## src/rtl/input_conditioner_if.sv

```systemverilog
// Bus between the raw input bank and the CPU switch port: pad inputs and clear/mask
// controls in, debounced level plus sticky event bits and interrupt out.
interface input_conditioner_if #(
  parameter int N_IN = 8
);
  logic [N_IN-1:0] raw_in;
  logic            rd_clr;
  logic [N_IN-1:0] irq_mask;
  logic [N_IN-1:0] level;
  logic [N_IN-1:0] press;
  logic [N_IN-1:0] release_evt;  // "release" is a reserved word, hence the suffix
  logic            irq;

  // No valid/ready handshake on this bus: level and event bits are continuously
  // readable, and rd_clr is a level request that acts only on its rising edge.
  modport master (
    output raw_in, rd_clr, irq_mask,
    input  level, press, release_evt, irq
  );

  modport slave (
    input  raw_in, rd_clr, irq_mask,
    output level, press, release_evt, irq
  );
endinterface

```

## src/rtl/input_conditioner.sv

```systemverilog
// Synchronises, debounces and edge-latches a bank of raw push-button/switch inputs,
// exposing the stable level, sticky press/release events and a maskable press irq.
module input_conditioner #(
  parameter int N_IN       = 8,
  parameter int DEB_CYCLES = 625000,
  parameter int CNT_W      = 20
) (
  input  logic                clk_125mhz,
  input  logic                reset,
  input_conditioner_if.slave  bus
);

  localparam logic [CNT_W-1:0] DEB_LAST = CNT_W'(DEB_CYCLES - 1);

  logic [N_IN-1:0]  s1_q, s1_d;
  logic [N_IN-1:0]  s2_q, s2_d;
  logic [N_IN-1:0]  lvl_q, lvl_d;
  logic [CNT_W-1:0] cnt_q [N_IN];
  logic [CNT_W-1:0] cnt_d [N_IN];
  logic             rd_clr_q, rd_clr_d;
  logic [N_IN-1:0]  press_q, press_d;
  logic [N_IN-1:0]  release_q, release_d;
  logic [N_IN-1:0]  new_press;
  logic [N_IN-1:0]  new_release;
  logic             clr;

  always_comb begin
    s1_d        = bus.raw_in;
    s2_d        = s1_q;
    lvl_d       = lvl_q;
    cnt_d       = cnt_q;
    new_press   = '0;
    new_release = '0;
    rd_clr_d    = bus.rd_clr;

    // Any sample that agrees with the accepted level restarts qualification.
    for (int i = 0; i < N_IN; i++) begin
      if (s2_q[i] == lvl_q[i]) begin
        cnt_d[i] = '0;
      end else if (cnt_q[i] != DEB_LAST) begin
        cnt_d[i] = cnt_q[i] + 1'b1;
      end else begin
        lvl_d[i]       = s2_q[i];
        cnt_d[i]       = '0;
        new_press[i]   = s2_q[i];
        new_release[i] = ~s2_q[i];
      end
    end

    clr = bus.rd_clr & ~rd_clr_q;

    // Events qualifying in the clear cycle are kept; only older ones are dropped.
    if (clr) begin
      press_d   = new_press;
      release_d = new_release;
    end else begin
      press_d   = press_q | new_press;
      release_d = release_q | new_release;
    end
  end

  always_ff @(posedge clk_125mhz or posedge reset) begin
    if (reset) begin
      s1_q      <= '0;
      s2_q      <= '0;
      lvl_q     <= '0;
      rd_clr_q  <= 1'b0;
      press_q   <= '0;
      release_q <= '0;
      for (int i = 0; i < N_IN; i++) begin
        cnt_q[i] <= '0;
      end
    end else begin
      s1_q      <= s1_d;
      s2_q      <= s2_d;
      lvl_q     <= lvl_d;
      rd_clr_q  <= rd_clr_d;
      press_q   <= press_d;
      release_q <= release_d;
      cnt_q     <= cnt_d;
    end
  end

  assign bus.level       = lvl_q;
  assign bus.press       = press_q;
  assign bus.release_evt = release_q;
  assign bus.irq         = |(press_q & bus.irq_mask);

endmodule

```

## src/flat_wrapper.sv

```systemverilog
// flat-port wrapper written by rule: the top's interface ports become plain ports
module input_conditioner_flat 
#(
  parameter int N_IN       = 8,
  parameter int DEB_CYCLES = 625000,
  parameter int CNT_W      = 20
)
  (clk_125mhz, reset, bus_raw_in, bus_rd_clr, bus_irq_mask, bus_level, bus_press, bus_release_evt, bus_irq);
  input_conditioner_if #(.N_IN(N_IN)) bus_i ();
  input  logic clk_125mhz;
  input  logic reset;
  input wire logic [$bits(bus_i.raw_in)-1:0] bus_raw_in;
  input wire logic [$bits(bus_i.rd_clr)-1:0] bus_rd_clr;
  input wire logic [$bits(bus_i.irq_mask)-1:0] bus_irq_mask;
  output wire logic [$bits(bus_i.level)-1:0] bus_level;
  output wire logic [$bits(bus_i.press)-1:0] bus_press;
  output wire logic [$bits(bus_i.release_evt)-1:0] bus_release_evt;
  output wire logic [$bits(bus_i.irq)-1:0] bus_irq;
  assign bus_i.raw_in = bus_raw_in;
  assign bus_i.rd_clr = bus_rd_clr;
  assign bus_i.irq_mask = bus_irq_mask;
  assign bus_level = bus_i.level;
  assign bus_press = bus_i.press;
  assign bus_release_evt = bus_i.release_evt;
  assign bus_irq = bus_i.irq;
  input_conditioner #(.N_IN(N_IN), .DEB_CYCLES(DEB_CYCLES), .CNT_W(CNT_W)) u_core (.clk_125mhz(clk_125mhz), .reset(reset), .bus(bus_i));
endmodule
```

## config.mk

```make
export PLATFORM = ihp-sg13g2
export DESIGN_NAME = input_conditioner_flat
export DESIGN_NICKNAME = d
export VERILOG_FILES = /design/src/rtl/input_conditioner_if.sv /design/src/rtl/input_conditioner.sv /design/src/flat_wrapper.sv
export SDC_FILE = /design/constraint.sdc
export NUM_CORES = 1
export LEC_CHECK = 0
export ABC_AREA = 1
export CORE_ASPECT_RATIO = 0.75
export CORE_MARGIN = 20
export CORE_UTILIZATION = 40
export CTS_CLUSTER_SIZE = 6
export DETAILED_ROUTE_END_ITERATION = 8
export DONT_BUFFER_PORTS = 1
export PLACE_DENSITY = 0.53
export SYNTH_ARGS = -nofsm -noshare
export SYNTH_HDL_FRONTEND = slang
export SYNTH_SLANG_ARGS = --single-unit
export TNS_END_PERCENT = 30
```

## constraint.sdc

```tcl
create_clock -name clk_125mhz -period 9.1 [get_ports clk_125mhz]
set_clock_uncertainty 0.2 [all_clocks]
set_input_delay 0.91 -clock clk_125mhz [delete_from_list [all_inputs] [get_ports clk_125mhz]]
set_output_delay 0.91 -clock clk_125mhz [all_outputs]
set_load 0.01 [all_outputs]
```

## ihp-sg13g2_excerpts/config.mk

```make
# Some lines of ihp-sg13g2/config.mk
# A value set with ?= is a default, which the design's own settings replace.
export DONT_USE_CELLS += \
sg13g2_lgcp_1 \
sg13g2_sighold \
sg13g2_slgcp_1 \
sg13g2_dfrbp_2
export IO_PLACER_V ?= Metal2
export IO_PLACER_H ?= Metal3
export MIN_ROUTING_LAYER    ?= Metal2
export MAX_ROUTING_LAYER    ?= Metal5
```

## ihp-sg13g2_excerpts/tech.lef

```lef
# Some lines of ihp-sg13g2/lef/sg13g2_tech.lef
LAYER Metal2
  TYPE ROUTING ;
  DIRECTION VERTICAL ;
  PITCH 0.48 ;
  WIDTH 0.20 ;
END Metal2
LAYER Metal3
  TYPE ROUTING ;
  DIRECTION HORIZONTAL ;
  PITCH 0.42 ;
  WIDTH 0.20 ;
END Metal3
LAYER Metal4
  TYPE ROUTING ;
  DIRECTION VERTICAL ;
  PITCH 0.48 ;
  WIDTH 0.20 ;
END Metal4
LAYER Metal5
  TYPE ROUTING ;
  DIRECTION HORIZONTAL ;
  PITCH 0.42 ;
  WIDTH 0.20 ;
END Metal5
# Some lines of ihp-sg13g2/lef/sg13g2_stdcell.lef
SITE CoreSite
  CLASS CORE ;
  SIZE 0.48 BY 3.78 ;
END CoreSite
```

## ihp-sg13g2_excerpts/setRC.tcl

```tcl
# Some lines of ihp-sg13g2/setRC.tcl
# kohm/um and pF/um, for estimates until the routed wires are extracted.
set_layer_rc -layer Metal2 -resistance 2.53519E-03 -capacitance 1.69121E-04
set_layer_rc -layer Metal3 -resistance 1.54329E-03 -capacitance 1.82832E-04
set_layer_rc -layer Metal4 -resistance 6.31424E-04 -capacitance 1.66454E-04
set_layer_rc -layer Metal5 -resistance 6.84051E-04 -capacitance 8.57431E-05
set_wire_rc -signal -resistance 2.07259E-03 -capacitance 1.73072E-04
set_wire_rc -clock -resistance 2.48603E-03 -capacitance 1.44812E-04
```

## ihp-sg13g2_excerpts/cells.lib

```liberty
/* An excerpt, not the whole library; the values are those that the flow read. It holds, for a
   selection of cell families, the type with the most total area after synthesis of the first run.
   It also covers part of the worst setup path after layout of the first run. Some of that path's
   arcs have their delay table, in full. Of an arc's conditions, only those that set its delay on
   the path are kept. Further tables are examples, with their first few index points only.
   Everything else is left out. */
/* ihp-sg13g2/lib/sg13g2_stdcell_typ_1p20V_25C.lib */
library (sg13g2_stdcell_typ_1p20V_25C) {
  delay_model : table_lookup;
  capacitive_load_unit (1,pf);
  leakage_power_unit : "1pW";
  time_unit : "1ns";
  voltage_unit : "1V";
  input_threshold_pct_fall : 50;
  input_threshold_pct_rise : 50;
  nom_temperature : 25;
  nom_voltage : 1.2;
  output_threshold_pct_fall : 50;
  output_threshold_pct_rise : 50;
  slew_lower_threshold_pct_fall : 20;
  slew_lower_threshold_pct_rise : 20;
  slew_upper_threshold_pct_fall : 80;
  slew_upper_threshold_pct_rise : 80;
  operating_conditions (sg13g2_stdcell_typ_1p20V_25C) {
    process : 1;
    temperature : 25;
    voltage : 1.2;
  }
  power_lut_template (POWER_7x7ds1) {
    variable_1 : input_transition_time;
    variable_2 : total_output_net_capacitance;
  }
  lu_table_template (TIMING_DELAY_7x7ds1) {
    variable_1 : input_net_transition;
    variable_2 : total_output_net_capacitance;
  }
  power_lut_template (passive_POWER_7x1ds1) {
    variable_1 : input_transition_time;
  }
  cell (sg13g2_a221oi_1) {
    area : 14.5152;
    pin (Y) {
      direction : "output";
      function : "!((A1*A2)+(B1*B2)+C1)";
      max_capacitance : 0.3;
      timing () {
        related_pin : "C1";
        timing_sense : negative_unate;
        timing_type : combinational;
        when : "(!A1 * !A2 * B1 * !B2)";
        cell_rise (TIMING_DELAY_7x7ds1) {
          index_1 ("0.0186, 0.0966, 0.174, 0.3294, 0.6408, 1.263, 2.5074");
          index_2 ("0.001, 0.0234, 0.039, 0.0648, 0.108, 0.18, 0.3");
          values ( \
            "0.0608354, 0.227885, 0.341697, 0.529318, 0.843513, 1.36626, 2.23792", \
            "0.0892334, 0.26018, 0.37449, 0.563122, 0.87719, 1.40026, 2.27207", \
            "0.109292, 0.292247, 0.406441, 0.594483, 0.909389, 1.43285, 2.30499", \
            "0.137198, 0.353747, 0.473468, 0.66322, 0.977477, 1.50082, 2.3732", \
            "0.175883, 0.451569, 0.591102, 0.796462, 1.11776, 1.64131, 2.51338", \
            "0.228116, 0.588272, 0.763505, 1.01112, 1.37087, 1.91693, 2.78838", \
            "0.29925, 0.771963, 1.00366, 1.3207, 1.76815, 2.39893, 3.33436" \
          );
        }
      }
    }
    pin (A1) {
      direction : "input";
      capacitance : 0.00296655;
    }
    pin (A2) {
      direction : "input";
      capacitance : 0.00300247;
    }
    pin (B1) {
      direction : "input";
      capacitance : 0.00292453;
    }
    pin (B2) {
      direction : "input";
      capacitance : 0.00302059;
    }
    pin (C1) {
      direction : "input";
      capacitance : 0.0028559;
    }
  }
  cell (sg13g2_dfrbpq_1) {
    area : 48.9888;
    cell_leakage_power : 510.516;
    pin (Q) {
      direction : "output";
      function : "IQ";
      max_capacitance : 0.3;
    }
    pin (CLK) {
      direction : "input";
      capacitance : 0.00276968;
      internal_power () {
        rise_power (passive_POWER_7x1ds1) {
          index_1 ("0.0186, 0.0966");
          values ( \
            "0.0110468, 0.0106605" \
          );
        }
      }
    }
    pin (D) {
      direction : "input";
      capacitance : 0.00141962;
    }
    pin (RESET_B) {
      direction : "input";
      capacitance : 0.00508666;
    }
    ff (IQ,IQN) {
      clear : "RESET_B'";
      clocked_on : "CLK";
      next_state : "D";
    }
  }
  cell (sg13g2_inv_1) {
    area : 5.4432;
    cell_leakage_power : 63.0032;
    pin (Y) {
      direction : "output";
      function : "!(A)";
      max_capacitance : 0.3;
    }
    pin (A) {
      direction : "input";
      capacitance : 0.00286745;
    }
  }
  cell (sg13g2_nand2_1) {
    area : 7.2576;
    cell_leakage_power : 81.2456;
    pin (Y) {
      direction : "output";
      function : "!(A*B)";
      max_capacitance : 0.3;
      timing () {
        related_pin : "A";
        timing_sense : negative_unate;
        timing_type : combinational;
        cell_fall (TIMING_DELAY_7x7ds1) {
          index_1 ("0.0186, 0.0966, 0.174, 0.3294, 0.6408, 1.263, 2.5074");
          index_2 ("0.001, 0.0234, 0.039, 0.0648, 0.108, 0.18, 0.3");
          values ( \
            "0.0301493, 0.124142, 0.187883, 0.29313, 0.469409, 0.762919, 1.25192", \
            "0.0529312, 0.165599, 0.230177, 0.335584, 0.511926, 0.805905, 1.2946", \
            "0.0657727, 0.201198, 0.27019, 0.377409, 0.55381, 0.84744, 1.33675", \
            "0.083334, 0.257155, 0.338092, 0.455491, 0.636576, 0.930417, 1.41947", \
            "0.108238, 0.339725, 0.442995, 0.58445, 0.789091, 1.09727, 1.58804", \
            "0.142924, 0.458353, 0.594399, 0.778627, 1.03151, 1.38982, 1.91688", \
            "0.191579, 0.617376, 0.80621, 1.05328, 1.38733, 1.84044, 2.47157" \
          );
        }
      }
    }
    pin (A) {
      direction : "input";
      capacitance : 0.00288593;
    }
    pin (B) {
      direction : "input";
      capacitance : 0.00297812;
    }
  }
  cell (sg13g2_nor2_1) {
    area : 7.2576;
    cell_leakage_power : 82.9235;
    pin (Y) {
      direction : "output";
      function : "!(A+B)";
      max_capacitance : 0.3;
      internal_power () {
        related_pin : "B";
        rise_power (POWER_7x7ds1) {
          index_1 ("0.0186, 0.0966");
          index_2 ("0.001, 0.0234");
          values ( \
            "0.00214703, 0.00254861", \
            "0.00206685, 0.00230515" \
          );
        }
      }
    }
    pin (A) {
      direction : "input";
      capacitance : 0.00304068;
    }
    pin (B) {
      direction : "input";
      capacitance : 0.00291906;
    }
  }
  cell (sg13g2_o21ai_1) {
    area : 9.072;
    cell_leakage_power : 126.64;
    pin (Y) {
      direction : "output";
      function : "!((A1+A2)*B1)";
      max_capacitance : 0.3;
    }
    pin (A1) {
      direction : "input";
      capacitance : 0.00337155;
    }
    pin (A2) {
      direction : "input";
      capacitance : 0.0033406;
    }
    pin (B1) {
      direction : "input";
      capacitance : 0.00320963;
    }
  }
}
```

== Word level (Yosys, flattened, before mapping) ==
Cells that the tools add are included.

* Flip-flop bits (word level): 201
* Input bits: 19
* Output and inout bits: 25
* Logic and storage cells: 133

* $add $sub $neg: 8
* Eq/ne operators: 16
* Multiplexer cells: 50
* Bitwise logic cells: 29
* Reductions and logical operators: 9

{| class="wikitable"
|+ Operators by type and width
! cell !! count
|-
| two-way mux 20 bit || 16
|-
| adder 20 x 1 -> 20 bit (second input constant) || 8
|-
| inequality test 20 bit (second input constant) || 8
|-
| two-way mux 1 bit || 32
|-
| inverter 1 bit || 25
|-
| two-way mux 8 bit || 2
|-
| bitwise OR 8 bit || 2
|-
| AND reduction 2 bit || 8
|-
| bitwise AND 8 bit || 1
|-
| equality test 1 bit || 8
|-
| OR reduction 8 bit || 1
|-
| bitwise AND 1 bit || 1
|}

== Depth between registers and ports, before layout ==
Gate-level depths: netlist of the first run.

* Depth after elaboration: 5
* Depth in mapped cells: 15
* Mapped depth without buffers: 15

== Least setup slack after synthesis of the first run ==
No wires, ideal clock.

* Path type: input to output
* From: input port bus_irq_mask[4]
* To: output port bus_irq
* Arrival: 1168 ps
* Data required time: 7990 ps
* Path slack: 6822 ps
* Cell stages on the path: 4
* Path buffers: 0
* Path through: nand2_1 -> nand2_1 -> a221oi_1 -> nand2_1

* Cells in the longest elaborated chain, start to end: 2

{| class="wikitable"
|+ Ends and longest elaborated chain
! item !! line !! text
|-
| from (decl) || flat_wrapper.sv:14 || <nowiki>input wire logic [$bits(bus_i.irq_mask)-1:0] bus_irq_mask;</nowiki>
|-
| bitwise AND 8 bit || input_conditioner.sv:87 || <nowiki>assign bus.irq = |(press_q & bus.irq_mask);</nowiki>
|-
| OR reduction 8 bit || input_conditioner.sv:87 ||
|-
| to (decl) || flat_wrapper.sv:18 || <nowiki>output wire logic [$bits(bus_i.irq)-1:0] bus_irq;</nowiki>
|}

Every way passes these cells.

== Final worst setup path of the first run ==
* From: input port bus_irq_mask[2]
* To: output port bus_irq

The elaborated chain is that of the path after synthesis.

== Use of the excerpt's cells after synthesis of the first run ==
{| class="wikitable"
|+ Cells by type
! library cell !! count !! total area (um2)
|-
| dfrbpq_1 || 201 || 9846.7
|-
| nor2_1 || 187 || 1357.2
|-
| inv_1 || 161 || 876.4
|-
| nand2_1 || 103 || 747.5
|-
| o21ai_1 || 30 || 272.2
|-
| a221oi_1 || 2 || 29.0
|-
| other types (19) || 313 || 3211.5
|-
| all cells || 997 || 16340.5
|}

== Cell delays on the worst setup path of the routed design of the first run ==
With extracted wires. A load is pins plus wire; the timer also models wire resistance, so a delay can differ from the table's value at that load.

* Path type: input to output
* Input arrival: 0.9100 ns

{| class="wikitable"
|+ Arc by arc
! library cell !! arc !! transitions !! wire delay to the input (ns) !! input transition (ns) !! fanout !! load (pF) !! arc delay (ns) !! output arrival (ns)
|-
| nand2_1 || B->Y || fall->rise || 0.0000 || 0.0001 || 1 || 0.0144 || 0.0558 || 0.9659
|-
| nand2_1 || A->Y || rise->fall || 0.0004 || 0.0774 || 1 || 0.0223 || 0.1494 || 1.1156
|-
| a221oi_1 || C1->Y || fall->rise || 0.0009 || 0.1425 || 1 || 0.0038 || 0.1235 || 1.2400
|-
| nand2_1 || B->Y || rise->fall || 0.0000 || 0.1150 || 1 || 0.0132 || 0.1228 || 1.3628
|}

* Arrival: 1.3630 ns
* Data required time: 7.9900 ns
* Path slack: 6.6270 ns

==> metrics, run 1 <==
Req. time, crit path between 7 and 8 ns; worst-path fanout max 1; leading area contributor after synthesis dfrbpq_1; Syn Area/Cell 16.4 sq um; CTS tree done; hold path depth 0; Syn Inst Count ~1000; # DRC 0; min-delay src u_core.s1_q[3]; DRT iter0 DRCs 170; Hold Path Sink u_core.s2_q[3]; kind of critical path input pin to output port; fin crit share 27.2%; wire length per cell 22.3 um; Slew @ Worst Pin around 0.33 ns; # fillers about 2200; Rel. slew slack just under 90%; total CTS buffers 43; DRT Wirelength approximately 24000 um; Seq/Total Area, Yosys about three fifths; Mapped Nets 1016; io pins between 40 and 50; htree depth 3; r2r endpoint u_core.cnt_q[79]; RSZ-0062 raised after global routing false; post-layout min period around 2.5 ns; max-slew violation count 0; clk slew on worst S/H paths 0.02 ns; GRT overflow 0; number of global-route vias before repair 6839; wire length of the first global-routing pass between 30000 and 40000 um; Setup crit start kind input pin; r2r startpoint u_core.cnt_q[60]; Area Growth Syn to Fin 14.4%; Core Area about 40000 sq um; Sink Count roughly 200; f_max 0.404 GHz; total of warnings raised by yosys 1; Port Buffers 0; Unique masters post-synth 25; Hold/Removal Path Class flop to flop; final-report setup violation count 0; num rows between 40 and 50; final net count 1097; Die X roughly 270 um; antenna violations before repair 0; max-fanout violation count 0; main area contributors after synthesis dfrbpq_1, nor2_1, nor3_1, inv_1, nand2_1; via count roughly 6400; Leak between 1000 and 1500 nW; dpl hpwl 17700 um; initial core utilization just over 40%; Clock Tree Buf Depth 3; Synth Cell Area ~16000 sq um; reg-to-reg slack, setup around 7 ns; maximum vdd drop 1.95 mV; top_reg_cell synth dfrbpq_1; Die ar. 58800 sq um; drt pass-1 iters 4; Worst-Skew Late Latency roughly 0.30 ns; crit path capture type output port; P per Cell Area between 100 and 150 nW/um^2; top-area cell type share of the netlist area between 60% and 70%; final hold slack -0.00175 ns; root buffer cell buf_8; status finished, violations left; gpl congestion approximately 0.48; largest net degree at the start of global routing 9; die height ~220 um; Post-Route Setup TNS 0 ns; failing checks negative hold slack; share of cells above drive strength 1 between 10% and 20%; total track usage under 10%; R2R cell count 15; #FFs+latches synth roughly 200; post-route ant nets 0; Arr. time, crit path between 1 and 1.5 ns; max cap viols 0; placed cell count 1028; Via density 5.94; Final Non-Filler Cells around 1100; # resized after CTS 0; Well Taps 0; Fin. Hold Viols 1; diode count 0
==> synth_stat cells (8+ instances only) <==
| master | instances |
|---|---|
| nor2_1 | 187 |
| nor4_1 | 11 |
| nand4_1 | 19 |
| inv_1 | 161 |
| nor3_1 | 138 |
| buf_1 | 10 |
| nor2b_2 | 12 |
| dfrbpq_1 | 201 |
| nand3_1 | 24 |
| nand2_1 | 103 |
| o21ai_1 | 30 |
| a21oi_1 | 14 |
| nor2b_1 | 10 |
| nor3_2 | 22 |
| nand2b_1 | 8 |
| nand2_2 | 20 |
==> per-stage QoR <==
stage | hold slack (ns) | cell area [sq um] | setup slack [ns] | power, mW | utilization, %
final | -0.00175 | 18700 | 6.63 | 2.25 | 47.2
after detailed placement | -0.0158 | 16600 | 6.51 | 1.25 | 41.8
after global routing | 0.00831 | 18700 | 6.51 | 2.31 | 47.2
after floorplan | -0.0164 | 16300 | 4.37 | 1.25 | -
after global placement | -0.0151 | 16600 | 6.55 | 1.25 | 41.8
after CTS | 0.00496 | 18700 | 6.57 | 2.27 | 47.2
==> worst max path at each step <==
stage | end | slack (ns) | from
2_1_floorplan | u_core.bus.level[0] | 4.37 | reset
3_3_place_gp | u_core.rd_clr_q | 6.55 | reset
3_5_place_dp | u_core.bus.press[0] | 6.51 | reset
4_1_cts | bus_irq | 6.57 | bus_irq_mask[2]
5_1_grt | bus_irq | 6.51 | bus_irq_mask[2]
6_report | bus_irq | 6.63 | bus_irq_mask[2]
==> power by group <==
group	switching, mW	internal, mW
combinational	0.0241	0.00868
clock	0.294	0.715
sequential	0.00402	1.21
==> cells in the final DEF (no fill, tap or decap) <==
master,n
nand2_2,20
nor3_2,22
nand2b_2,1
a21oi_1,14
nand3_1,24
nor2b_1,10
mux2_1,4
nand4_1,19
and2_1,4
buf_8,10
nor2_2,7
nor4_1,11
nor3_1,138
dfrbpq_1,201
o21ai_1,30
dlygate4sd3_1,5
buf_1,41
nor2_1,187
a221oi_1,2
nand3b_1,2
nand2b_1,8
and3_1,2
nand2_1,103
nor2b_2,12
inv_1,161
xor2_1,1
buf_16,40
xnor2_1,4
==> what timing repair did <==
action / CTS / global route
endpoints found under the hold margin: 5 / 0
hold buffers: 5 / 0
setup buffers: 0 / 0
==> state kept, by name, indices dropped and copies added (netlist names) <==
name / count
u_core.rd_clr_q: 1
u_core.bus.level: 8
u_core.s2_q: 8
u_core.bus.release_evt: 8
u_core.cnt_q: 160
u_core.bus.press: 8
u_core.s1_q: 8
==> cell type report <==
| class | instances | area [sq um] | share of cell area, % |
|---|---|---|---|
| inverter | 161 | 876 | 4.69 |
| multi-input combinational | 625 | 5540 | 29.7 |
| clock buffer | 50 | 2050 | 11.0 |
| timing repair buffer | 46 | 379 | 2.03 |
| sequential | 201 | 9850 | 52.7 |
==> critical path, cell delays in order <==
cell      delay (ns)
nand2_1         0.06
nand2_1         0.15
a221oi_1        0.12
nand2_1         0.12
==> layer usage <==
layer	track usage (%)	up-vias	routed length, um
Metal1	-	3531	-
Metal2	11.8	2881	11600
Metal3	10.7	23	12300
Metal4	0	0	132
Metal5	0	-	0
==> cells by family (layout without fill, tap and decap cells) <==
family / count (synthesis) / after routing / synth area share [%]
DFF: 201 / 201 / 60.3
AOI/OAI and AO/OA: 46 / 46 / 2.62
muxes: 4 / 4 / 0.444
buffers and inverters: 171 / 257 / 5.81
and+or+nand+nor: 570 / 570 / 30.4
xor gates and xnor gates: 5 / 5 / 0.444
No activity file was read; power rests on OpenSTA's default activity.
==> inputs of run 2 (changes only) <==
Clock period 9.1 ns to 2.4 ns, I/O delays scaled along.
==> run 2 against run 1 <==
Against the previous run: critical path depth increased by 7; sequential share of layout area decreased by 0.63 points; sequential power rose to 3.8 times the previous value; the flow now finishes without violations.
==> metrics, run 2 (synthesis gave the netlist of run 1 again) <==
status finished, final reports clean; wire length of the first global-routing pass 40100 um (+0.71%); Post-CTS Setup Bufs 0 (unchanged); initial core utilization 41.3% (unchanged); crit path capture type flop; Power Total 8.56 mW (+280%); Sink Count 201 (unchanged); io pins 44 (unchanged); gpl congestion 0.485 (+0.21%); Hold/Removal Path Class flop to flop; # resized after CTS 0 (unchanged); Area Growth Syn to Fin 15.8%; Die X 273 um (unchanged); root buffer cell buf_8; Int Power 7.33 mW (+280%); Port Buffers 0 (unchanged); dpl cell area 16600 sq um (+0.28%); Worst Setup SP u_core.cnt_q[40]; Largest Register u_core.cnt_q; Core Area 39600 sq um (unchanged); clock share of power 44.7% (about the same); R2R cell count 11 (-4); Worst-Skew Late Latency 0.30 ns (about the same); num rows 45 (unchanged); maximum vdd drop 5.97 mV (+210%); DRT iter0 DRCs 175 (+2.9%); f_max about 0.48 GHz; worst-path fanout max 4 (+3); # fillers 2277 (+2.2%); kind of critical path flop to flop; Post-Route Setup TNS 0 ns (unchanged); Slew @ Worst Pin 0.358 ns (+0.0244 ns); Sw Ratio 14.3% (+0.015 points); Fin. Hold Viols 0 (-1); Logic pwr share 1.6% (about the same); Rel. slew slack 85.7% (-0.97 points); post-route ant nets 0 (unchanged); via count 6517 (+1.3%); Setup crit start kind flop; Seq pwr share 53.6% (about the same); most common cell after layout, fill and taps aside dfrbpq_1; RSZ-0062 raised after global routing false; Req. time, crit path 2.37 ns (-5.62 ns); # DRC 0 (unchanged); Final Cell Area 18900 sq um (+1.2%); max-slew violation count 0 (unchanged); Die ar. 58800 sq um (unchanged); max cap viols 0 (unchanged); total CTS buffers 43 (unchanged); antenna violations before repair 0 (unchanged); Hold-fix buffers, CTS 16 (+11); Via density 5.92 (-0.29%); htree depth 3 (unchanged); GRT overflow 0 (unchanged); reg-to-reg slack, setup 0.31 ns (-6.72 ns); clk slew on worst S/H paths 0.02 ns (about the same); dpl hpwl 18100 um (+2.4%); max-fanout violation count 0 (unchanged); post-layout min period between 2 and 2.5 ns; Clock Tree Buf Depth 3 (unchanged); termination of the worst setup path u_core.cnt_q[59]; fin crit share between 80% and 90%; number of global-route vias before repair 6885 (+0.67%); die height 215 um (unchanged); final-report setup violation count 0 (unchanged); Well Taps 0 (unchanged); Sw Pwr 1.23 mW (+280%); drt pass-1 iters 4 (unchanged); r2r startpoint u_core.cnt_q[40]; share of cells above drive strength 1 10.4% (+0.022 points); Leak 1390 nW (-1.8%); Arr. time, crit path 2.06 ns (+0.70 ns); P per Cell Area 452 nW/um^2 (+280%); most frequent cells in the layout dfrbpq_1, nor2_1, inv_1; final net count 1114 (+1.5%); DRT Wirelength 24500 um (+1.7%); diode count 0 (unchanged); wire length per cell 22.3 um (+0.14%); total track usage 5.67% (+0.071 points); max reg flops 160 (unchanged); largest net degree at the start of global routing 9 (unchanged); r2r endpoint u_core.cnt_q[59]; CTS tree done
## run 2: metal layers
layer / vias up / wire [um] / part of all wire [%] / track usage, %
Metal2: 2923 / 11800 / 48 / 11.9
Metal1: 3567 / - / - / -
Metal4: 0 / 136 / 0.55 / 0
Metal5: - / 0 / 0 / 0
Metal3: 27 / 12600 / 51 / 10.8
## run 2: area by class of cell
type | instances | area (sq um) | share of cell area, %
Sequential cell | 201 | 9850 | 52.0
Clock buffer | 50 | 2050 | 10.8
Inverter | 161 | 878 | 4.64
Multi-Input combinational cell | 625 | 5540 | 29.3
Timing Repair Buffer | 63 | 604 | 3.19
## run 2: worst max-delay path, cell delays in order, from the launching register on
cell and delay [ns]:
dfrbpq_1 0.20, nand2_2 0.08, nor3_2 0.11, nand4_1 0.25, nor3_2 0.19, nand4_1 0.23, nor3_2 0.16, nand3_1 0.18
nor3_2 0.18, nand2_2 0.08, nand2_1 0.04, nor2b_1 0.09
## run 2: how the worst min path moves through the flow
stage / from / slack (ns) / endpoint / cells past startpoint
3_3_place_gp: u_core.s1_q[6] / -0.02 / u_core.s2_q[6] / 0
2_1_floorplan: u_core.s1_q[0] / -0.02 / u_core.s2_q[0] / 0
4_1_cts: u_core.s1_q[3] / 0.002 / u_core.s2_q[3] / 0
5_1_grt: u_core.s1_q[3] / 0.01 / u_core.s2_q[3] / 0
6_report: u_core.s1_q[3] / 0.002 / u_core.s2_q[3] / 0
3_5_place_dp: u_core.s1_q[5] / -0.02 / u_core.s2_q[5] / 0
## run 2: power by group through the flow
stage | combinational [mW] | clock [mW] | sequential, mW
CTS | 0.144 | 3.88 | 4.59
detailed placement | 0.128 | 0 | 4.62
global placement | 0.127 | 0 | 4.62
global route | 0.158 | 4.01 | 4.59
finish | 0.139 | 3.83 | 4.59
floorplan | 0.0808 | 0 | 4.63
## run 2: stage by stage
step | utilization, % | cells | hold WS (ns) | setup slack [ns]
floorplan | - | 997 | -0.0164 | 0.0223
global placement | 42.0 | 1034 | -0.0153 | 0.376
detailed placement | 42.0 | 1034 | -0.0158 | 0.348
CTS | 47.8 | 1100 | 0.00190 | 0.338
global route | 47.8 | 1100 | 0.0103 | 0.128
finish | 47.8 | 1100 | 0.00191 | 0.309
